Note: the PDK is modified. The flow below ran on IHP SG13G2 with a modified .lib file, in which the cells' delays, pin capacitances and power were randomly rescaled. The results are therefore not those of the original IHP SG13G2. The other PDK files (.lef, .gds, wire RC) are unchanged.

--- src/rtl/vending_pkg.sv ---
// Shared types and constants for the vending machine controller.
package vending_pkg;

  typedef enum logic [1:0] {
    IDLE     = 2'd0,
    COLLECT  = 2'd1,
    DISPENSE = 2'd2,
    CHANGE   = 2'd3
  } state_t;

  localparam int NUM_PRODUCTS = 8;
  localparam int PRICE_W      = 8;
  localparam int STOCK_W      = 3;
  localparam int BAL_W        = 9;

  localparam logic [BAL_W-1:0] NICKEL_VAL  = 9'd5;
  localparam logic [BAL_W-1:0] DIME_VAL    = 9'd10;
  localparam logic [BAL_W-1:0] QUARTER_VAL = 9'd25;
  localparam logic [BAL_W-1:0] DOLLAR_VAL  = 9'd100;
  localparam logic [BAL_W-1:0] CASH_CAP    = 9'd500;

  // Edge bits ordered {dollar, quarter, dime, nickel}; simultaneous edges add up.
  function automatic logic [BAL_W-1:0] coin_value(input logic [3:0] edges);
    logic [BAL_W-1:0] sum;
    sum = '0;
    if (edges[0]) sum = sum + NICKEL_VAL;
    if (edges[1]) sum = sum + DIME_VAL;
    if (edges[2]) sum = sum + QUARTER_VAL;
    if (edges[3]) sum = sum + DOLLAR_VAL;
    return sum;
  endfunction

endpackage

--- src/rtl/vending_machine_change_maker.sv ---
// Greedy split of a cent amount into quarter/dime/nickel counts; sub-nickel remainder is dropped.
module change_maker
  import vending_pkg::*;
(
  input  logic [8:0] amount,
  output logic [8:0] quart,
  output logic [8:0] dim,
  output logic [8:0] nick
);

  logic [8:0] rem_q;
  logic [8:0] rem_d;

  always_comb begin
    quart = amount / QUARTER_VAL;
    rem_q = amount % QUARTER_VAL;
    dim   = rem_q / DIME_VAL;
    rem_d = rem_q % DIME_VAL;
    nick  = rem_d / NICKEL_VAL;
  end

endmodule

--- src/rtl/vending_machine.sv ---
// Vending controller: credit or cash payment, per-product stock and price, coin change return.
module vending_machine
  import vending_pkg::*;
#(
  parameter int TIMEOUT_CYCLES = 40
) (
  input  logic        clk,
  input  logic        rst,
  input  logic [1:0]  se,
  input  logic [5:0]  si,
  input  logic [3:0]  index,
  input  logic        paymentMethod,
  input  logic [8:0]  creditBalance,
  input  logic        nickel,
  input  logic        dime,
  input  logic        quarter,
  input  logic        dollar,
  input  logic [63:0] cost,
  input  logic        cancel,
  input  logic [23:0] currentInventory,
  output logic [8:0]  quart,
  output logic [8:0]  dim,
  output logic [8:0]  nick,
  output logic        dispensed
);

  localparam int TW = $clog2(TIMEOUT_CYCLES + 1);
  localparam logic [TW-1:0] TMO = TW'(TIMEOUT_CYCLES);

  state_t state, state_nxt;

  logic [NUM_PRODUCTS-1:0][STOCK_W-1:0] stock;
  logic [BAL_W-1:0] credit, cash, chg_amt, chg_val;
  logic [TW-1:0]    timer;
  logic             armed;
  logic [3:0]       prev_coins, coin_edge;
  logic [3:0]       prev_index;
  logic             prev_pm;

  logic [2:0]         sel;
  logic [PRICE_W-1:0] price;
  logic [BAL_W-1:0]   coin_sum;
  logic               coin_ok, sel_ok, cash_sale, credit_sale, changed;
  logic               vend, credit_vend, chg_set, arm_clr;
  logic [8:0]         cm_q, cm_d, cm_n;
  logic               unused_dft;

  assign unused_dft = ^{se, si};

  always_comb begin
    sel         = index[2:0];
    price       = cost[{sel, 3'b000} +: PRICE_W];
    sel_ok      = (index < 4'd8) && (stock[sel] != '0);
    cash_sale   = sel_ok && (cash >= {1'b0, price});
    credit_sale = sel_ok && (credit >= {1'b0, price});
    changed     = (index != prev_index) || (paymentMethod != prev_pm);
    coin_edge   = {dollar, quarter, dime, nickel} & ~prev_coins;
    coin_sum    = coin_value(coin_edge);
    // COLLECT accepts coins regardless of paymentMethod; IDLE only in cash mode.
    coin_ok     = ((state == IDLE && !paymentMethod) || state == COLLECT) &&
                  (coin_edge != 4'b0000) &&
                  (({1'b0, cash} + {1'b0, coin_sum}) <= {1'b0, CASH_CAP});
  end

  always_ff @(posedge clk) begin
    if (rst) state <= IDLE;
    else     state <= state_nxt;
  end

  always_comb begin
    state_nxt   = state;
    vend        = 1'b0;
    credit_vend = 1'b0;
    chg_set     = 1'b0;
    chg_val     = chg_amt;
    arm_clr     = 1'b0;
    unique case (state)
      IDLE: begin
        if (paymentMethod) begin
          if (armed) begin
            arm_clr = 1'b1;
            if (credit_sale) begin
              vend        = 1'b1;
              credit_vend = 1'b1;
              chg_set     = 1'b1;
              chg_val     = '0;
              state_nxt   = DISPENSE;
            end
          end
        end else if (coin_ok) begin
          state_nxt = COLLECT;
        end
      end
      COLLECT: begin
        if (cash_sale) begin
          vend      = 1'b1;
          chg_set   = 1'b1;
          chg_val   = cash - {1'b0, price};
          state_nxt = DISPENSE;
        end else if (cancel || timer == TMO) begin
          chg_set   = 1'b1;
          chg_val   = cash;
          state_nxt = CHANGE;
        end
      end
      DISPENSE: state_nxt = CHANGE;
      CHANGE:   state_nxt = IDLE;
      default:  state_nxt = IDLE;
    endcase
  end

  always_comb begin
    dispensed = (state == DISPENSE);
  end

  change_maker u_change_maker (
    .amount (chg_amt),
    .quart  (cm_q),
    .dim    (cm_d),
    .nick   (cm_n)
  );

  always_ff @(posedge clk) begin
    if (rst) begin
      stock      <= currentInventory;
      credit     <= creditBalance;
      cash       <= '0;
      timer      <= '0;
      armed      <= 1'b1;
      chg_amt    <= '0;
      quart      <= '0;
      dim        <= '0;
      nick       <= '0;
      prev_coins <= {dollar, quarter, dime, nickel};
      prev_index <= index;
      prev_pm    <= paymentMethod;
    end else begin
      prev_coins <= {dollar, quarter, dime, nickel};
      prev_index <= index;
      prev_pm    <= paymentMethod;
      if (vend)        stock[sel] <= stock[sel] - 3'd1;
      if (credit_vend) credit <= credit - {1'b0, price};
      if (chg_set)     chg_amt <= chg_val;
      if (changed)      armed <= 1'b1;
      else if (arm_clr) armed <= 1'b0;
      if (state == CHANGE)  cash <= '0;
      else if (coin_ok)     cash <= cash + coin_sum;
      if (state == CHANGE || coin_ok) timer <= '0;
      else if (state == COLLECT)      timer <= timer + 1'b1;
      if (state == CHANGE) begin
        quart <= cm_q;
        dim   <= cm_d;
        nick  <= cm_n;
      end
    end
  end

endmodule

--- config.mk ---
export PLATFORM = ihp-sg13g2
export DESIGN_NAME = vending_machine
export DESIGN_NICKNAME = d
export VERILOG_FILES = /design/src/rtl/vending_pkg.sv /design/src/rtl/vending_machine_change_maker.sv /design/src/rtl/vending_machine.sv
export SDC_FILE = /design/constraint.sdc
export NUM_CORES = 1
export LEC_CHECK = 0
export BUFFER_PORTS_ARGS = -buffer_cell sg13g2_buf_2
export CAP_MARGIN = 40
export CORE_MARGIN = 20
export CORE_UTILIZATION = 59
export DETAILED_ROUTE_END_ITERATION = 8
export GPL_ROUTABILITY_DRIVEN = 0
export HOLD_SLACK_MARGIN = 0.08
export LIB_FILES = /design/modified/sg13g2_stdcell_typ_1p20V_25C.lib
export PLACE_DENSITY_LB_ADDON = 0.05
export REMOVE_ABC_BUFFERS = 1
export SYNTH_ARGS = -nofsm -noshare
export SYNTH_HDL_FRONTEND = slang
export SYNTH_SLANG_ARGS = --single-unit
export TNS_END_PERCENT = 50
--- constraint.sdc ---
create_clock -name clk -period 2.4 [get_ports clk]
set_input_delay 0.12 -clock clk [delete_from_list [all_inputs] [get_ports clk]]
set_output_delay 0.12 -clock clk [all_outputs]
set_load 0.02 [all_outputs]
--- ihp-sg13g2_excerpts/config.mk ---
# From ihp-sg13g2/config.mk (excerpt)
# A value set with ?= is a default, which the design's own settings replace.
export DONT_USE_CELLS += \
sg13g2_lgcp_1 \
sg13g2_sighold \
sg13g2_slgcp_1 \
sg13g2_dfrbp_2
export IO_PLACER_V ?= Metal2
export IO_PLACER_H ?= Metal3
export MIN_ROUTING_LAYER    ?= Metal2
export MAX_ROUTING_LAYER    ?= Metal5
--- ihp-sg13g2_excerpts/tech.lef ---
# From ihp-sg13g2/lef/sg13g2_tech.lef (excerpt)
LAYER Metal1
  TYPE ROUTING ;
  DIRECTION HORIZONTAL ;
  PITCH 0.42 ;
  WIDTH 0.16 ;
END Metal1
LAYER Metal2
  TYPE ROUTING ;
  DIRECTION VERTICAL ;
  PITCH 0.48 ;
  WIDTH 0.20 ;
END Metal2
LAYER Metal3
  TYPE ROUTING ;
  DIRECTION HORIZONTAL ;
  PITCH 0.42 ;
  WIDTH 0.20 ;
END Metal3
LAYER Metal4
  TYPE ROUTING ;
  DIRECTION VERTICAL ;
  PITCH 0.48 ;
  WIDTH 0.20 ;
END Metal4
LAYER Metal5
  TYPE ROUTING ;
  DIRECTION HORIZONTAL ;
  PITCH 0.42 ;
  WIDTH 0.20 ;
END Metal5
# From ihp-sg13g2/lef/sg13g2_stdcell.lef (excerpt)
SITE CoreSite
  CLASS CORE ;
  SIZE 0.48 BY 3.78 ;
END CoreSite
--- ihp-sg13g2_excerpts/setRC.tcl ---
# From ihp-sg13g2/setRC.tcl (excerpt)
# Resistance in kohm and capacitance in pF, per um of wire. Final timing uses extracted values instead.
set_layer_rc -layer Metal2 -resistance 2.53519E-03 -capacitance 1.69121E-04
set_layer_rc -layer Metal3 -resistance 1.54329E-03 -capacitance 1.82832E-04
set_layer_rc -layer Metal4 -resistance 6.31424E-04 -capacitance 1.66454E-04
set_layer_rc -layer Metal5 -resistance 6.84051E-04 -capacitance 8.57431E-05
set_wire_rc -signal -resistance 2.07259E-03 -capacitance 1.73072E-04
set_wire_rc -clock -resistance 2.48603E-03 -capacitance 1.44812E-04
--- ihp-sg13g2_excerpts/modified/cells.lib ---
/* Modified .lib (not the original IHP SG13G2 values) */
/* An excerpt, not the whole library; the values are the modified ones that the flow read. It holds,
   for a selection of cell families, the type with the most total area after synthesis (run 1). It
   also covers part of the worst setup path after synthesis (run 1). Delay tables are given for some
   arcs of that path, cut to the rows and columns near its slews and loads. Of an arc's conditions,
   only those that set its delay on the path are kept. Further tables are examples, with their first
   few index points only. Other cells, attributes and tables are omitted. */
/* /design/modified/sg13g2_stdcell_typ_1p20V_25C.lib (modified) */
library (sg13g2_stdcell_typ_1p20V_25C) {
  delay_model : table_lookup;
  capacitive_load_unit (1,pf);
  leakage_power_unit : "1pW";
  time_unit : "1ns";
  voltage_unit : "1V";
  input_threshold_pct_fall : 50;
  input_threshold_pct_rise : 50;
  nom_voltage : 1.2;
  output_threshold_pct_fall : 50;
  output_threshold_pct_rise : 50;
  slew_lower_threshold_pct_fall : 20;
  slew_lower_threshold_pct_rise : 20;
  slew_upper_threshold_pct_fall : 80;
  slew_upper_threshold_pct_rise : 80;
  power_lut_template (POWER_7x7ds1) {
    variable_1 : input_transition_time;
    variable_2 : total_output_net_capacitance;
  }
  lu_table_template (TIMING_DELAY_7x7ds1) {
    variable_1 : input_net_transition;
    variable_2 : total_output_net_capacitance;
  }
  power_lut_template (passive_POWER_7x1ds1) {
    variable_1 : input_transition_time;
  }
  cell (sg13g2_a21oi_1) {
    area : 9.072;
    cell_leakage_power : 140.807;
    pin (Y) {
      direction : "output";
      function : "!((A1*A2)+B1)";
      max_capacitance : 0.3;
      timing () {
        related_pin : "A2";
        timing_sense : negative_unate;
        timing_type : combinational;
        cell_rise (TIMING_DELAY_7x7ds1) {
          index_1 ("0.0186, 0.0966");
          index_2 ("0.001, 0.0234");
          values ( \
            "0.0401102, 0.136109", \
            "0.0606809, 0.160335" \
          );
        }
      }
      internal_power () {
        related_pin : "B1";
        rise_power (POWER_7x7ds1) {
          index_1 ("0.0186, 0.0966, 0.174");
          index_2 ("0.001, 0.0234");
          values ( \
            "0.00165358, 0.00198351", \
            "0.00160976, 0.00180001", \
            "0.00172331, 0.00174356" \
          );
        }
      }
    }
    pin (A1) {
      direction : "input";
      capacitance : 0.00256183;
      rise_capacitance : 0.00253803;
      fall_capacitance : 0.00258563;
    }
    pin (A2) {
      direction : "input";
      capacitance : 0.00259207;
      rise_capacitance : 0.00263145;
      fall_capacitance : 0.00255269;
    }
    pin (B1) {
      direction : "input";
      capacitance : 0.00244655;
      rise_capacitance : 0.00250648;
      fall_capacitance : 0.00238662;
    }
  }
  cell (sg13g2_and2_1) {
    area : 9.072;
    cell_leakage_power : 89.4465;
    pin (X) {
      direction : "output";
      function : "(A*B)";
      max_capacitance : 0.3;
      timing () {
        related_pin : "A";
        timing_sense : positive_unate;
        timing_type : combinational;
        cell_rise (TIMING_DELAY_7x7ds1) {
          index_1 ("0.0186, 0.0966, 0.174");
          index_2 ("0.001, 0.0234, 0.039");
          values ( \
            "0.051712, 0.105364, 0.139452", \
            "0.07682, 0.131231, 0.16526", \
            "0.0932966, 0.148352, 0.182557" \
          );
        }
      }
    }
    pin (A) {
      direction : "input";
      capacitance : 0.00195777;
      rise_capacitance : 0.00195916;
      fall_capacitance : 0.00195637;
    }
    pin (B) {
      direction : "input";
      capacitance : 0.00195281;
      rise_capacitance : 0.00199391;
      fall_capacitance : 0.00191171;
    }
  }
  cell (sg13g2_buf_1) {
    area : 7.2576;
    cell_leakage_power : 132.38;
    pin (X) {
      direction : "output";
      function : "A";
      max_capacitance : 0.3;
    }
    pin (A) {
      direction : "input";
      capacitance : 0.00187861;
      rise_capacitance : 0.00190297;
      fall_capacitance : 0.00185426;
    }
  }
  cell (sg13g2_buf_4) {
    area : 14.5152;
    pin (X) {
      direction : "output";
      function : "A";
      max_capacitance : 1.2;
      timing () {
        related_pin : "A";
        timing_sense : positive_unate;
        timing_type : combinational;
        cell_fall (TIMING_DELAY_7x7ds1) {
          index_1 ("0.0186, 0.0966");
          index_2 ("0.001, 0.0936");
          values ( \
            "0.0524535, 0.106383", \
            "0.0838699, 0.138646" \
          );
        }
      }
    }
    pin (A) {
      direction : "input";
      capacitance : 0.00307278;
      rise_capacitance : 0.00320314;
      fall_capacitance : 0.00294244;
    }
  }
  cell (sg13g2_dfrbpq_1) {
    area : 48.9888;
    cell_leakage_power : 673.881;
    pin (Q) {
      direction : "output";
      function : "IQ";
      max_capacitance : 0.3;
      timing () {
        related_pin : "CLK";
        timing_sense : non_unate;
        timing_type : rising_edge;
        cell_fall (TIMING_DELAY_7x7ds1) {
          index_1 ("0.0186, 0.0966, 0.174");
          index_2 ("0.001, 0.0234");
          values ( \
            "0.135771, 0.184024", \
            "0.168867, 0.217231", \
            "0.191116, 0.239454" \
          );
        }
      }
    }
    pin (CLK) {
      direction : "input";
      capacitance : 0.00229883;
      rise_capacitance : 0.00246456;
      fall_capacitance : 0.00210549;
      internal_power () {
        rise_power (passive_POWER_7x1ds1) {
          index_1 ("0.0186, 0.0966");
          values ( \
            "0.012041, 0.0116199" \
          );
        }
      }
    }
    pin (D) {
      direction : "input";
      capacitance : 0.00117828;
      rise_capacitance : 0.00116991;
      fall_capacitance : 0.00118667;
    }
    pin (RESET_B) {
      direction : "input";
      capacitance : 0.00422193;
      rise_capacitance : 0.00423017;
      fall_capacitance : 0.00421506;
    }
    ff (IQ,IQN) {
      clear : "RESET_B'";
      clocked_on : "CLK";
      next_state : "D";
    }
  }
  cell (sg13g2_inv_1) {
    area : 5.4432;
    cell_leakage_power : 85.0543;
    pin (Y) {
      direction : "output";
      function : "!(A)";
      max_capacitance : 0.3;
      timing () {
        related_pin : "A";
        timing_sense : negative_unate;
        timing_type : combinational;
        cell_rise (TIMING_DELAY_7x7ds1) {
          index_1 ("0.0186, 0.0966");
          index_2 ("0.001, 0.0234");
          values ( \
            "0.0236494, 0.0976314", \
            "0.0458084, 0.146486" \
          );
        }
      }
    }
    pin (A) {
      direction : "input";
      capacitance : 0.00324022;
      rise_capacitance : 0.0032987;
      fall_capacitance : 0.00318175;
    }
  }
  cell (sg13g2_mux2_1) {
    area : 18.144;
    pin (X) {
      direction : "output";
      function : "(!S*A0)+(S*A1)";
      max_capacitance : 0.3;
      timing () {
        related_pin : "S";
        timing_sense : negative_unate;
        timing_type : combinational;
        when : "(A0 * !A1)";
        cell_fall (TIMING_DELAY_7x7ds1) {
          index_1 ("0.0966, 0.174, 0.3294");
          index_2 ("0.001, 0.0234");
          values ( \
            "0.154793, 0.214197", \
            "0.173939, 0.233238", \
            "0.201404, 0.260787" \
          );
        }
      }
    }
    pin (A0) {
      direction : "input";
      capacitance : 0.00230786;
      rise_capacitance : 0.0023431;
      fall_capacitance : 0.00227261;
    }
    pin (A1) {
      direction : "input";
      capacitance : 0.00239423;
      rise_capacitance : 0.00242933;
      fall_capacitance : 0.00235913;
    }
    pin (S) {
      direction : "input";
      capacitance : 0.00419176;
      rise_capacitance : 0.00423017;
      fall_capacitance : 0.00415334;
    }
  }
  cell (sg13g2_mux4_1) {
    area : 38.1024;
    cell_leakage_power : 353.381;
    pin (X) {
      direction : "output";
      function : "(A0*(!S0*!S1))+(A1*(S0*!S1))+(A2*(!S0*S1))+(A3*(S0*S1))";
      max_capacitance : 0.3;
    }
    pin (A0) {
      direction : "input";
      capacitance : 0.00230939;
      rise_capacitance : 0.00234548;
      fall_capacitance : 0.0022733;
    }
    pin (A1) {
      direction : "input";
      capacitance : 0.00229058;
      rise_capacitance : 0.00232446;
      fall_capacitance : 0.00225672;
    }
    pin (A2) {
      direction : "input";
      capacitance : 0.00230827;
      rise_capacitance : 0.00234292;
      fall_capacitance : 0.00227362;
    }
    pin (A3) {
      direction : "input";
      capacitance : 0.00235953;
      rise_capacitance : 0.00239321;
      fall_capacitance : 0.00232584;
    }
    pin (S0) {
      direction : "input";
      capacitance : 0.00684649;
      rise_capacitance : 0.00815945;
      fall_capacitance : 0.00553353;
    }
    pin (S1) {
      direction : "input";
      capacitance : 0.00416498;
      rise_capacitance : 0.00421084;
      fall_capacitance : 0.00411912;
    }
  }
  cell (sg13g2_nand2_1) {
    area : 7.2576;
    cell_leakage_power : 49.5598;
    pin (Y) {
      direction : "output";
      function : "!(A*B)";
      max_capacitance : 0.3;
    }
    pin (A) {
      direction : "input";
      capacitance : 0.00331882;
      rise_capacitance : 0.00336679;
      fall_capacitance : 0.00327085;
    }
    pin (B) {
      direction : "input";
      capacitance : 0.00342484;
      rise_capacitance : 0.00356043;
      fall_capacitance : 0.00328923;
    }
  }
  cell (sg13g2_nand4_1) {
    area : 10.8864;
    pin (Y) {
      direction : "output";
      function : "!(A*B*C*D)";
      max_capacitance : 0.3;
      timing () {
        related_pin : "C";
        timing_sense : negative_unate;
        timing_type : combinational;
        cell_fall (TIMING_DELAY_7x7ds1) {
          index_1 ("0.0186, 0.0966, 0.174");
          index_2 ("0.001, 0.0234");
          values ( \
            "0.0776059, 0.251972", \
            "0.102743, 0.28136", \
            "0.120308, 0.306907" \
          );
        }
      }
    }
    pin (A) {
      direction : "input";
      capacitance : 0.00330168;
      rise_capacitance : 0.00333784;
      fall_capacitance : 0.00326552;
    }
    pin (B) {
      direction : "input";
      capacitance : 0.00346189;
      rise_capacitance : 0.00357303;
      fall_capacitance : 0.00335074;
    }
    pin (C) {
      direction : "input";
      capacitance : 0.00348343;
      rise_capacitance : 0.00360918;
      fall_capacitance : 0.00335768;
    }
    pin (D) {
      direction : "input";
      capacitance : 0.00344924;
      rise_capacitance : 0.00358946;
      fall_capacitance : 0.00330903;
    }
  }
  cell (sg13g2_nor2_1) {
    area : 7.2576;
    cell_leakage_power : 68.8265;
    pin (Y) {
      direction : "output";
      function : "!(A+B)";
      max_capacitance : 0.3;
      timing () {
        related_pin : "A";
        timing_sense : negative_unate;
        timing_type : combinational;
        cell_rise (TIMING_DELAY_7x7ds1) {
          index_1 ("0.0186, 0.0966, 0.174");
          index_2 ("0.001, 0.0234");
          values ( \
            "0.0453037, 0.18675", \
            "0.0708594, 0.220363", \
            "0.0847454, 0.249692" \
          );
        }
      }
    }
    pin (A) {
      direction : "input";
      capacitance : 0.00310149;
      rise_capacitance : 0.00307242;
      fall_capacitance : 0.00313056;
    }
    pin (B) {
      direction : "input";
      capacitance : 0.00297744;
      rise_capacitance : 0.00305263;
      fall_capacitance : 0.00290225;
    }
  }
  cell (sg13g2_o21ai_1) {
    area : 9.072;
    cell_leakage_power : 117.775;
    pin (Y) {
      direction : "output";
      function : "!((A1+A2)*B1)";
      max_capacitance : 0.3;
      timing () {
        related_pin : "A1";
        timing_sense : negative_unate;
        timing_type : combinational;
        cell_fall (TIMING_DELAY_7x7ds1) {
          index_1 ("0.0186, 0.0966, 0.174");
          index_2 ("0.001, 0.0234");
          values ( \
            "0.0333667, 0.101796", \
            "0.0527128, 0.12712", \
            "0.0647179, 0.148535" \
          );
        }
      }
      internal_power () {
        related_pin : "B1";
        rise_power (POWER_7x7ds1) {
          index_1 ("0.0186, 0.0966, 0.174");
          index_2 ("0.001, 0.0234");
          values ( \
            "0.00150174, 0.00195714", \
            "0.00136574, 0.00174785", \
            "0.00149723, 0.00161957" \
          );
        }
      }
    }
    pin (A1) {
      direction : "input";
      capacitance : 0.00300068;
      rise_capacitance : 0.00308312;
      fall_capacitance : 0.00291824;
    }
    pin (A2) {
      direction : "input";
      capacitance : 0.00297313;
      rise_capacitance : 0.00313951;
      fall_capacitance : 0.00280676;
    }
    pin (B1) {
      direction : "input";
      capacitance : 0.00285657;
      rise_capacitance : 0.00293666;
      fall_capacitance : 0.00277648;
    }
  }
  cell (sg13g2_or2_1) {
    area : 9.072;
    cell_leakage_power : 152.81;
    pin (X) {
      direction : "output";
      function : "(A+B)";
      max_capacitance : 0.3;
    }
    pin (A) {
      direction : "input";
      capacitance : 0.00232062;
      rise_capacitance : 0.00231174;
      fall_capacitance : 0.0023295;
    }
    pin (B) {
      direction : "input";
      capacitance : 0.00215929;
      rise_capacitance : 0.00220802;
      fall_capacitance : 0.00211055;
    }
  }
  cell (sg13g2_or4_1) {
    area : 14.5152;
    pin (X) {
      direction : "output";
      function : "(A+B+C+D)";
      max_capacitance : 0.3;
      timing () {
        related_pin : "A";
        timing_sense : positive_unate;
        timing_type : combinational;
        cell_fall (TIMING_DELAY_7x7ds1) {
          index_1 ("0.0186, 0.0966, 0.174");
          index_2 ("0.001, 0.0234, 0.039");
          values ( \
            "0.219863, 0.322485, 0.370939", \
            "0.250762, 0.353358, 0.402661", \
            "0.273051, 0.376386, 0.425273" \
          );
        }
      }
    }
    pin (A) {
      direction : "input";
      capacitance : 0.00243258;
      rise_capacitance : 0.00244496;
      fall_capacitance : 0.0024202;
    }
    pin (B) {
      direction : "input";
      capacitance : 0.00234732;
      rise_capacitance : 0.00238032;
      fall_capacitance : 0.00231434;
    }
    pin (C) {
      direction : "input";
      capacitance : 0.00231653;
      rise_capacitance : 0.00236445;
      fall_capacitance : 0.00226861;
    }
    pin (D) {
      direction : "input";
      capacitance : 0.00223935;
      rise_capacitance : 0.00233738;
      fall_capacitance : 0.00214133;
    }
  }
  cell (sg13g2_tiehi) {
    area : 7.2576;
    cell_leakage_power : 47.0335;
    pin (L_HI) {
      direction : "output";
      function : "1";
    }
  }
  cell (sg13g2_xnor2_1) {
    area : 14.5152;
    cell_leakage_power : 237.616;
    pin (Y) {
      direction : "output";
      function : "!(A^B)";
      max_capacitance : 0.3;
      timing () {
        related_pin : "A";
        timing_sense : non_unate;
        timing_type : combinational;
        cell_rise (TIMING_DELAY_7x7ds1) {
          index_1 ("0.0186, 0.0966, 0.174");
          index_2 ("0.001, 0.0234");
          values ( \
            "0.0440608, 0.150996", \
            "0.0663696, 0.177052", \
            "0.0802282, 0.199557" \
          );
        }
      }
    }
    pin (A) {
      direction : "input";
      capacitance : 0.00500339;
      rise_capacitance : 0.00503293;
      fall_capacitance : 0.00497385;
    }
    pin (B) {
      direction : "input";
      capacitance : 0.0045286;
      rise_capacitance : 0.00454755;
      fall_capacitance : 0.00450964;
    }
  }
}
The following results are with the modified .lib, not the original.
## Word-level counts from Yosys, hierarchy flattened

Cells that the tools add are included.

- Bits in registers: 96
- Output and inout bits: 28

- Add/subtract/negate cells: 9
- Divide/modulo/power cells: 5
- $lt $le $gt $ge: 6
- Equal/unequal tests: 13
- Shift operators: 1
- Muxes and demuxes: 38
- Bitwise operators: 2
- Reductions and logical operators: 23

Operators with widths:

| operator | number |
|---|---|
| $mux 9 | 10 |
| $shiftx 64x7->8 | 1 |
| $mux 24 | 2 |
| $bwmux 24 | 1 |
| $ge 9x8->1 | 2 |
| $pmux 9 s2 | 1 |
| $sub 9x8->9 | 2 |
| $mux 2 | 6 |
| $ne 3x3->1 const B | 4 |
| $add 9x9->10 | 1 |
| $le 10x9->1 const B | 1 |
| $mux 1 | 10 |
| $add 9x4->9 const B | 1 |
| $add 9x5->9 const B | 1 |
| $add 9x7->9 const B | 1 |
| $add 9x9->9 | 1 |
| $bmux 3 s3 | 1 |
| $demux 3 s3 | 1 |
| $div 9x3->9 const B | 1 |
| $div 9x4->9 const B | 1 |
| $div 9x5->9 const B | 1 |
| $mod 9x4->9 const B | 1 |
| $mod 9x5->9 const B | 1 |
| $mux 3 | 3 |
| other kinds (25) | 42 |

## Depth between registers and ports, before layout

Gate-level depths: netlist (run 1).

- Word-level depth: 15
- Gate-level depth with buffers: 19
- Depth with buffers taken out: 12

## Cells and area by module

Synthesis (run 1) repeated with hierarchy kept, for this count alone.

- Cell total of the unflattened synthesis: 1,185
- Area, all modules: 15,717.2 um^2

Modules (own cells, without submodules):

| module | times used | cells an instance | area an instance (um^2) |
|---|---|---|---|
| vending_machine | 1 | 952 | 13,382.3 |
| change_maker | 1 | 233 | 2,334.9 |

## Worst setup path before layout (run 1)

No wires, ideal clock.

- Kind: reg2reg
- Start point: register chg_amt[5]
- End point: register nick[0]
- Setup time: 0.107 ns
- Arrival: 1.770 ns
- Slack: 0.524 ns
- Cell stages (with the launch flop): 18
- Period minus slack after synthesis: 1.876 ns
- Cell sequence: dfrbpq_1 > buf_4 > or2_1 > buf_1 > a221oi_1 > o21ai_1 > buf_2 > a21oi_1 > mux2_1 > buf_2 > buf_4 > o21ai_1 > nand4_1 > or2_1 > a221oi_1 > o21ai_1 > or4_1 > nand3_1

- Word-level cells in the longest chain between the ends: 3

RTL lines:

| what | line | RTL |
|---|---|---|
| start, declared | vending_machine.sv:33 | `logic [BAL_W-1:0] credit, cash, chg_amt, chg_val;` |
| start signal, assigned | vending_machine.sv:143 | `if (chg_set) chg_amt <= chg_val;` |
| $mod 9x5->9 | vending_machine_change_maker.sv:16 | `rem_q = amount % QUARTER_VAL;` |
| $mod 9x4->9 | vending_machine_change_maker.sv:18 | `rem_d = rem_q % DIME_VAL;` |
| $div 9x3->9 | vending_machine_change_maker.sv:19 | `nick = rem_d / NICKEL_VAL;` |
| end signal, assigned | vending_machine.sv:153 | `nick <= cm_n;` |
| end, declared | vending_machine.sv:23 | `output logic [8:0] nick,` |

Every way passes these cells.
A chain may end at the register's enable or synchronous reset.

## Final worst setup path (run 1)

Same ends and word-level chain as after synthesis.

## Use of the excerpt's cells after synthesis (run 1)

Instances and area:

| cell type | number | area of all instances (um^2) |
|---|---|---|
| dfrbpq_1 | 77 | 3,772.1 |
| o21ai_1 | 94 | 852.8 |
| a21oi_1 | 78 | 707.6 |
| nand2_1 | 96 | 696.7 |
| nor2_1 | 90 | 653.2 |
| xnor2_1 | 39 | 566.1 |
| mux4_1 | 14 | 533.4 |
| buf_1 | 65 | 471.7 |
| mux2_1 | 24 | 435.5 |
| inv_1 | 67 | 364.7 |
| and2_1 | 33 | 299.4 |
| buf_4 | 16 | 232.2 |
| nand4_1 | 17 | 185.1 |
| or2_1 | 20 | 181.4 |
| or4_1 | 7 | 101.6 |
| tiehi | 1 | 7.3 |
| types not in the excerpt (25) | 375 | 4,351.7 |
| total | 1,113 | 14,412.6 |

## Slew, load and delay along the worst setup path after synthesis (run 1)

No wires, ideal clock.

- Kind: reg2reg
- Launch clock arrival: 0.0000 ns

Arcs:

| cell type | timing arc | transitions | slew at the input (ns) | fanout | load (pF) | arc delay (ns) | output arrival (ns) |
|---|---|---|---|---|---|---|---|
| dfrbpq_1 | CLK -> Q | rise -> fall | 0.0000 | 1 | 0.0029 | 0.1321 | 0.1321 |
| buf_4 | A -> X | fall -> fall | 0.0177 | 8 | 0.0280 | 0.0678 | 0.1998 |
| or2_1 | B -> X | fall -> fall | 0.0302 | 1 | 0.0018 | 0.1100 | 0.3099 |
| buf_1 | A -> X | fall -> fall | 0.0294 | 6 | 0.0164 | 0.0801 | 0.3900 |
| a221oi_1 | A1 -> Y | fall -> rise | 0.0500 | 1 | 0.0031 | 0.1000 | 0.4900 |
| o21ai_1 | A1 -> Y | rise -> fall | 0.0800 | 1 | 0.0021 | 0.0523 | 0.5423 |
| buf_2 | A -> X | fall -> fall | 0.0284 | 9 | 0.0246 | 0.0818 | 0.6241 |
| a21oi_1 | A2 -> Y | fall -> rise | 0.0420 | 4 | 0.0142 | 0.1034 | 0.7275 |
| mux2_1 | S -> X | rise -> fall | 0.1058 | 1 | 0.0021 | 0.1601 | 0.8875 |
| buf_2 | A -> X | fall -> fall | 0.0302 | 4 | 0.0116 | 0.0678 | 0.9553 |
| buf_4 | A -> X | fall -> fall | 0.0263 | 10 | 0.0275 | 0.0710 | 1.0264 |
| o21ai_1 | B1 -> Y | fall -> rise | 0.0302 | 1 | 0.0036 | 0.0282 | 1.0545 |
| nand4_1 | C -> Y | rise -> fall | 0.0557 | 3 | 0.0070 | 0.1372 | 1.1917 |
| or2_1 | B -> X | fall -> fall | 0.1142 | 1 | 0.0025 | 0.1506 | 1.3423 |
| a221oi_1 | A2 -> Y | fall -> rise | 0.0339 | 1 | 0.0029 | 0.1036 | 1.4458 |
| o21ai_1 | B1 -> Y | rise -> fall | 0.0786 | 2 | 0.0057 | 0.0499 | 1.4958 |
| or4_1 | A -> X | fall -> fall | 0.0398 | 1 | 0.0033 | 0.2387 | 1.7344 |
| nand3_1 | A -> Y | fall -> rise | 0.0507 | 1 | 0.0012 | 0.0352 | 1.7696 |

- Arrival: 1.7696 ns
- Data required time: 2.2935 ns
- Slack: 0.5239 ns

The following results are with the modified .lib, not the original.
==> impl_metrics.json, run 1 <==
{
  "grt.overflow.total": 0,
  "cts_buffer_depth": 2,
  "diodes": 0,
  "fin_crit_ns": 2.22,
  "numCtsBuffers": 17,
  "finalHoldViolations": 0,
  "min_to": "stock[20]",
  "status": "finished, violations left",
  "hold-path-cell-count": 5,
  "synth_cells": 1113,
  "setup_viol": 0,
  "maxCapViolCount": 0,
  "worstMarginPinSlew_ns": 0.328,
  "drv_fanout": 1,
  "cpPeakStageDelay_ns": 0.26,
  "grt_pass1_wl_microns": 52400,
  "ys_seq_area_share_pct": 26.2,
  "r2r_cells": 15,
  "drc": 0,
  "avgSynthCellArea_sq_um": 13.0,
  "drt_first_pass_iters": 5,
  "layout-drive-gt1-share_pct": 13.2,
  "root_buffer": "buf_8",
  "slew_viol_final": 0,
  "relSlewSlack_pct": 86.9,
  "synth_seq_cells": 77,
  "drt-initial-drc-count": 567,
  "cp_cell_sequence": "nor2_2 > nand3_1 > nand3_1 > buf_1 > buf_1 > nor4_1 > or4_1 > a221oi_1 > a221oi_1 > buf_1 > or4_1 > a21oi_1 > a221oi_1 > or4_1 > nand3_1",
  "critPathRequiredTime_ns": 2.52,
  "io_buffer_count": 117,
  "reg2reg_from": "chg_amt[5]",
  "ff2ff_setup_slack_ns": 0.18,
  "rsz0062_at_grt": "false",
  "antenna_left": 0,
  "cp-start-kind": "register",
  "peakVddDrop_mv": 6.51,
  "fp.dieArea_sq_um": 38500,
  "htreeDepth": 4,
  "nWellTaps": 0,
  "path_class": "register to register",
  "grtUsageTotal_pct": 11.4,
  "min-delay-start": "currentInventory[20]",
  "violations": "max-fanout violations",
  "slowest_stage": "or4_1",
  "synth_area_sq_um": 14400,
  "antenna_found_initial": 0,
  "hpwl_microns": 26200,
  "vias_per_cell": 6.34,
  "path_max_fanout": 8,
  "finalNetCount": 1474,
  "wl_per_cell_microns": 24.9,
  "row_count": 40,
  "cts_tree": "done",
  "pwr_density_cell_nw_per_um2": 282,
  "synth_cell_type_count": 41,
  "total_power_mw": 4.81,
  "fmax_mhz": 450,
  "end_kind": "register",
  "io_pins": 145,
  "r2r_end": "nick[0]",
  "arrival_ns": 2.34,
  "synthToLayoutAreaGrowth_pct": 18.2,
  "ys.flop_type": "dfrbpq_1",
  "routed_wl_microns": 33800,
  "finalSetupTns_ns": 0,
  "p_leak_nw": 476,
  "chipHeight_microns": 196,
  "num_vias": 8610,
  "most-common-layout-cells": "buf_2 (127), nand2_1 (96), o21ai_1 (94), buf_1 (91), nor2_1 (89)",
  "finClkSkew_ns": 0.00198,
  "clkTransAtPathRegs_ns": 0.02,
  "initial_core_util_pct": 61.1,
  "clk_latency_ns": 0.22,
  "finalCritPeriodShare_pct": 92.6,
  "yosysWarnings": 1,
  "grt_start_max_net_pins": 17,
  "hold_class": "primary input to register",
  "grt_pass1_vias": 8347,
  "core-area_sq_um": 23600,
  "cts_sinks": 77,
  "final_common_cell": "buf_2",
  "setup.worst_path.start": "chg_amt[5]",
  "dieWidth_microns": 196
}
## metal layers
| layer | track usage (%) | wire length (microns) | up-vias |
|---|---|---|---|
| Metal5 | 0 | 67 | - |
| Metal4 | 0.310 | 1780 | 10 |
| Metal3 | 18.6 | 15500 | 314 |
| Metal2 | 27.8 | 16400 | 3918 |
| Metal1 | - | - | 4368 |
## timing repair
item                                    CTS  global route
hold buffers                             36             0
setup buffers                             0             6
gates resized for setup                   0             3
hold endpoints to repair                 36             0
endpoints found under the setup margin    0             5
## synth_stat cells, types with 7 or more instances
| library cell | count | area share, % |
|---|---|---|
| or2_1 | 20 | 1.3 |
| nand2_1 | 96 | 4.8 |
| xnor2_1 | 39 | 3.9 |
| buf_8 | 9 | 1.5 |
| nor3_1 | 48 | 3.0 |
| o21ai_1 | 94 | 5.9 |
| nand3_1 | 55 | 3.5 |
| mux2_1 | 24 | 3.0 |
| inv_1 | 67 | 2.5 |
| buf_1 | 65 | 3.3 |
| nor4_1 | 16 | 1.2 |
| dfrbpq_1 | 77 | 26 |
| a21oi_1 | 78 | 4.9 |
| nor4_2 | 7 | 1.1 |
| nor2_1 | 90 | 4.5 |
| or4_1 | 7 | 0.70 |
| a22oi_1 | 27 | 2.0 |
| nor2b_1 | 16 | 1.0 |
| nand3b_1 | 12 | 1.1 |
| xor2_1 | 8 | 0.81 |
| a221oi_1 | 46 | 4.6 |
| a21o_1 | 30 | 2.6 |
| and3_1 | 13 | 1.1 |
| mux4_1 | 14 | 3.7 |
| nand4_1 | 17 | 1.3 |
| or3_1 | 9 | 0.79 |
| buf_2 | 29 | 1.8 |
| buf_4 | 16 | 1.6 |
| and2_1 | 33 | 2.1 |
| nand2b_1 | 20 | 1.3 |
## power by group
group	total, mW	switching [mW]	internal (mW)
combinational	0.990	0.539	0.451
sequential	2.12	0.0651	2.05
clock	1.70	0.387	1.32
total	4.81	0.990	3.82
## critical path: cells and delay by family (launching register included)
kind / cells / cell delay [ns]
AND/OR/NAND/NOR: 8 / 1.30
buffers and inverters: 3 / 0.34
AO/OA/AOI/OAI: 4 / 0.25
flip-flops: 1 / 0.22
## sequential cells by signal, indices dropped and copies added, names as in the netlist
name	cells
armed	1
cash	9
chg_amt	9
credit	9
dim	2
nick	1
prev_coins	4
prev_index	4
prev_pm	1
quart	5
state	2
stock	24
timer	6
## stage by stage
stage	hold WS (ns)	cells	cell area (sq um)	utilization, %	setup WS [ns]
floorplan	0.148	1087	13900	-	0.283
finish	0.107	1358	17000	72.2	0.177
global route	0.0960	1358	17000	72.2	0.0126
detailed placement	0.209	1296	15600	66.2	0.106
global placement	0.209	1296	15600	66.2	0.139
CTS	0.0848	1352	17000	72.0	0.151
## how the worst max path moves through the flow
stage / end / slack [ns]
after floorplan: nick[0] / 0.28
after global placement: chg_amt[6] / 0.14
after detailed placement: chg_amt[6] / 0.11
after CTS: nick[0] / 0.15
after global routing: nick[0] / 0.01
final: nick[0] / 0.18
## cell type report
cell class	instances	area (sq um)
Fill cell	1158	6550
Sequential cell	77	3770
Clock buffer	20	777
Inverter	71	394
Timing Repair Buffer	251	2370
Multi-Input combinational cell	843	9020
Tie cell	96	697
## logic make-up (layout without fill, tap and decap cells)
family          Yosys count  in the layout  synth area share, %
mux                      38             38                 6.72
other cells               2             96                0.101
simple gates            478            478                 30.4
xor+xnor                 47             47                 4.73
buf+inv                 191            342                 11.2
flops                    77             77                 26.2
compound gates          280            280                 20.6
(Power assumes the default switching activity.)
==> inputs of run 2 (changes only) <==
--- a/config.mk
+++ b/config.mk
@@ -8,14 +8,15 @@
 export BUFFER_PORTS_ARGS = -buffer_cell sg13g2_buf_2
 export CAP_MARGIN = 40
 export CORE_MARGIN = 20
-export CORE_UTILIZATION = 59
+export CORE_UTILIZATION = 60
 export DETAILED_ROUTE_END_ITERATION = 8
 export GPL_ROUTABILITY_DRIVEN = 0
-export HOLD_SLACK_MARGIN = 0.08
+export HOLD_SLACK_MARGIN = 0.15
 export LIB_FILES = /design/modified/sg13g2_stdcell_typ_1p20V_25C.lib
 export PLACE_DENSITY_LB_ADDON = 0.05
 export REMOVE_ABC_BUFFERS = 1
 export SYNTH_ARGS = -nofsm -noshare
 export SYNTH_HDL_FRONTEND = slang
+export SYNTH_HIERARCHICAL = 1
 export SYNTH_SLANG_ARGS = --single-unit
 export TNS_END_PERCENT = 50
The following results are with the modified .lib, not the original.
==> run 2 against run 1 <==
  * The run still ends with max-fanout violations unresolved
  * Final area grew 11%
  * Hold slack gained 0.085 ns
  * Global-route usage shrank 0.30 points
  * Via count grew 4.3%
  * Maximum frequency shrank 3.6%
  * Critical endpoint is now dim[0]
  * Largest power group unchanged
==> impl_metrics.json, run 2 <==
{
  "core-area_sq_um": 25600,
  "maxCapViolCount": 0,
  "num_vias": 8978,
  "final_common_cell": "buf_2",
  "antenna_left": 0,
  "ys_seq_area_share_pct": 29.9,
  "synthXorXnorAreaFrac_pct": 4.34,
  "pwr_density_cell_nw_per_um2": 285,
  "drv_fanout": 1,
  "r2r_end": "dim[0]",
  "slowest_stage": "or4_1",
  "finalHoldViolations": 0,
  "fin_crit_ns": 2.31,
  "path_max_fanout": 8,
  "antenna_found_initial": 0,
  "arrival_ns": 2.42,
  "synth_seq_cells": 96,
  "initial_core_util_pct": 61.4,
  "routed_wl_microns": 34900,
  "ff2ff_setup_slack_ns": 0.09,
  "hold_class": "primary input to register",
  "violations": "max-fanout violations",
  "fp.dieArea_sq_um": 40700,
  "synth_comb_area_leader": "simple AND/OR/NAND/NOR gates",
  "finClkSkew_ns": 0.00912,
  "drt-initial-drc-count": 570,
  "n_fill_cell": 1243,
  "critPathRequiredTime_ns": 2.52,
  "min-delay-start": "rst",
  "synth_area_sq_um": 15700,
  "synth.area.top_cells": "dfrbpq_1 (30%), a21oi_1 (6.6%), nand2_1 (6.0%)",
  "grt.overflow.total": 0,
  "synth.most_common_cell": "nand2_1",
  "synth_compound_gate_area_share_pct": 22.0,
  "largest_register_ffs": 24,
  "root_buffer": "buf_8",
  "grtUsageTotal_pct": 11.1,
  "synth_cell_type_count": 41,
  "yosysWarnings": 4,
  "dieWidth_microns": 202,
  "reg2reg_from": "chg_amt[5]",
  "slew_viol_final": 0,
  "synth.mux.area_fraction_pct": 6.49,
  "grt_pass1_vias": 8640,
  "status": "finished, violations left",
  "cts_sinks": 96,
  "synthSimpleGateAreaFrac_pct": 27.6,
  "final_core_util_pct": 73.6,
  "fmax_mhz": 434,
  "critPathBufInv": 4,
  "io_buffer_count": 136,
  "drt_first_pass_iters": 7,
  "synth_cells": 1185,
  "drc": 0,
  "p_leak_nw": 500,
  "wl_per_cell_microns": 23.6,
  "grt_pass1_wl_microns": 55000,
  "clk_latency_ns": 0.23,
  "hpwl_microns": 27300,
  "finalCritPeriodShare_pct": 96.1,
  "setup_viol": 0,
  "cp_top_family": "simple AND/OR/NAND/NOR gates",
  "most-common-layout-cells": "buf_2 (144), nand2_1 (131), a21oi_1 (113), buf_1 (109), nor2_1 (102)",
  "cts_tree": "done",
  "setup.worst_path.start": "chg_amt[5]",
  "row_count": 42,
  "finalNetCount": 1597,
  "cp-start-kind": "register",
  "cts_buffer_depth": 2,
  "htreeDepth": 4,
  "cpPeakStageDelay_ns": 0.26,
  "path_class": "register to register",
  "end_kind": "register",
  "synth_commonest_cells": "nand2_1 (131), a21oi_1 (114), nor2_1 (102)",
  "hold_ws_ns": 0.192,
  "r2r_cells": 19,
  "min_to": "dim[8]",
  "avgSynthCellArea_sq_um": 13.3,
  "ys.flop_type": "dfrbpq_1",
  "rsz0062_at_grt": "true",
  "numCtsBuffers": 17,
  "nWellTaps": 0,
  "cp_cell_sequence": "buf_1 > or3_1 > a21oi_1 > o21ai_1 > o21ai_1 > mux2_2 > nand4_1 > nand4_1 > or4_1 > nor3_2 > buf_1 > o21ai_1 > nand4_1 > buf_2 > buf_1 > a21o_1 > and3_1 > nand2_1 > a21oi_1",
  "worstMarginPinSlew_ns": 0.391,
  "hold-path-cell-count": 3,
  "vias_per_cell": 6.07,
  "peakVddDrop_mv": 6.82,
  "grt_start_max_net_pins": 17,
  "relSlewSlack_pct": 84.4,
  "synth_top_area_share_pct": 29.9,
  "regMostFlops": "stock",
  "diodes": 0,
  "chipHeight_microns": 202,
  "io_pins": 145,
  "layout-drive-gt1-share_pct": 13.3,
  "synthToLayoutAreaGrowth_pct": 19.9,
  "yosysTopAreaCell": "dfrbpq_1",
  "clkTransAtPathRegs_ns": 0.02
}
run 2: changes by cell type after synthesis, sizes merged, moves of 19 or more:
cell | before | now
a21oi | 83 | 117
dfrbpq | 77 | 96
a21o | 30 | 55
nand3 | 55 | 32
inv | 71 | 41
nand2 | 99 | 133
nand2b | 21 | 49
run 2: power breakdown:
group / internal, mW / switching [mW]
sequential: 2.53 / 0.0837
clock: 1.29 / 0.447
combinational: 0.494 / 0.532
run 2: worst min-delay path, stage by stage:
cell and delay, ns:
buf_2 0.09, buf_1 0.14, a21oi_1 0.04
run 2: cell type report:
class | count | area, sq um | share of cell area [%]
Inverter | 41 | 232 | 1.23
Clock buffer | 17 | 749 | 3.98
Tie cell | 115 | 835 | 4.43
Timing Repair Buffer | 296 | 2800 | 14.9
Multi-Input combinational cell | 913 | 9530 | 50.5
Sequential cell | 96 | 4700 | 25.0
run 2: repair_timing:
item	in CTS	in global routing
hold buffers	43	0
gates resized for setup	0	7
endpoints found under the hold margin	40	0
setup buffers	0	4
endpoints found under the setup margin	0	13
run 2: kinds of logic after synthesis:
group | count (synthesis)
compound gates | 330
mux | 44
simple gates | 492
xor+xnor | 47
flops | 96
other cells | 2
buf+inv | 174
run 2: worst max-delay path by stage:
stage	endpoint	cells after the start
after global placement	nick[0]	16
after floorplan	nick[0]	16
after detailed placement	dim[0]	16
after CTS	dim[0]	16
final	dim[0]	19
after global routing	dim[0]	19
run 2: metal layers:
layer,wire (microns),global-route usage (%)
Metal2,17800,27.8
Metal3,15800,17.7
Metal4,1370,0.108
Metal5,0,0
run 2: through the flow:
step,cells,setup WS (ns),area (sq um),setup TNS [ns],power [mW]
2_1_floorplan,1165,0.142,15300,0,3.23
3_3_place_gp,1414,0.150,17300,0,3.54
3_5_place_dp,1414,0.0761,17300,0,3.57
4_1_cts,1474,0.0673,18800,0,5.37
5_1_grt,1478,-0.0519,18800,-0.0531,5.56
6_report,1478,0.0947,18800,0,5.37
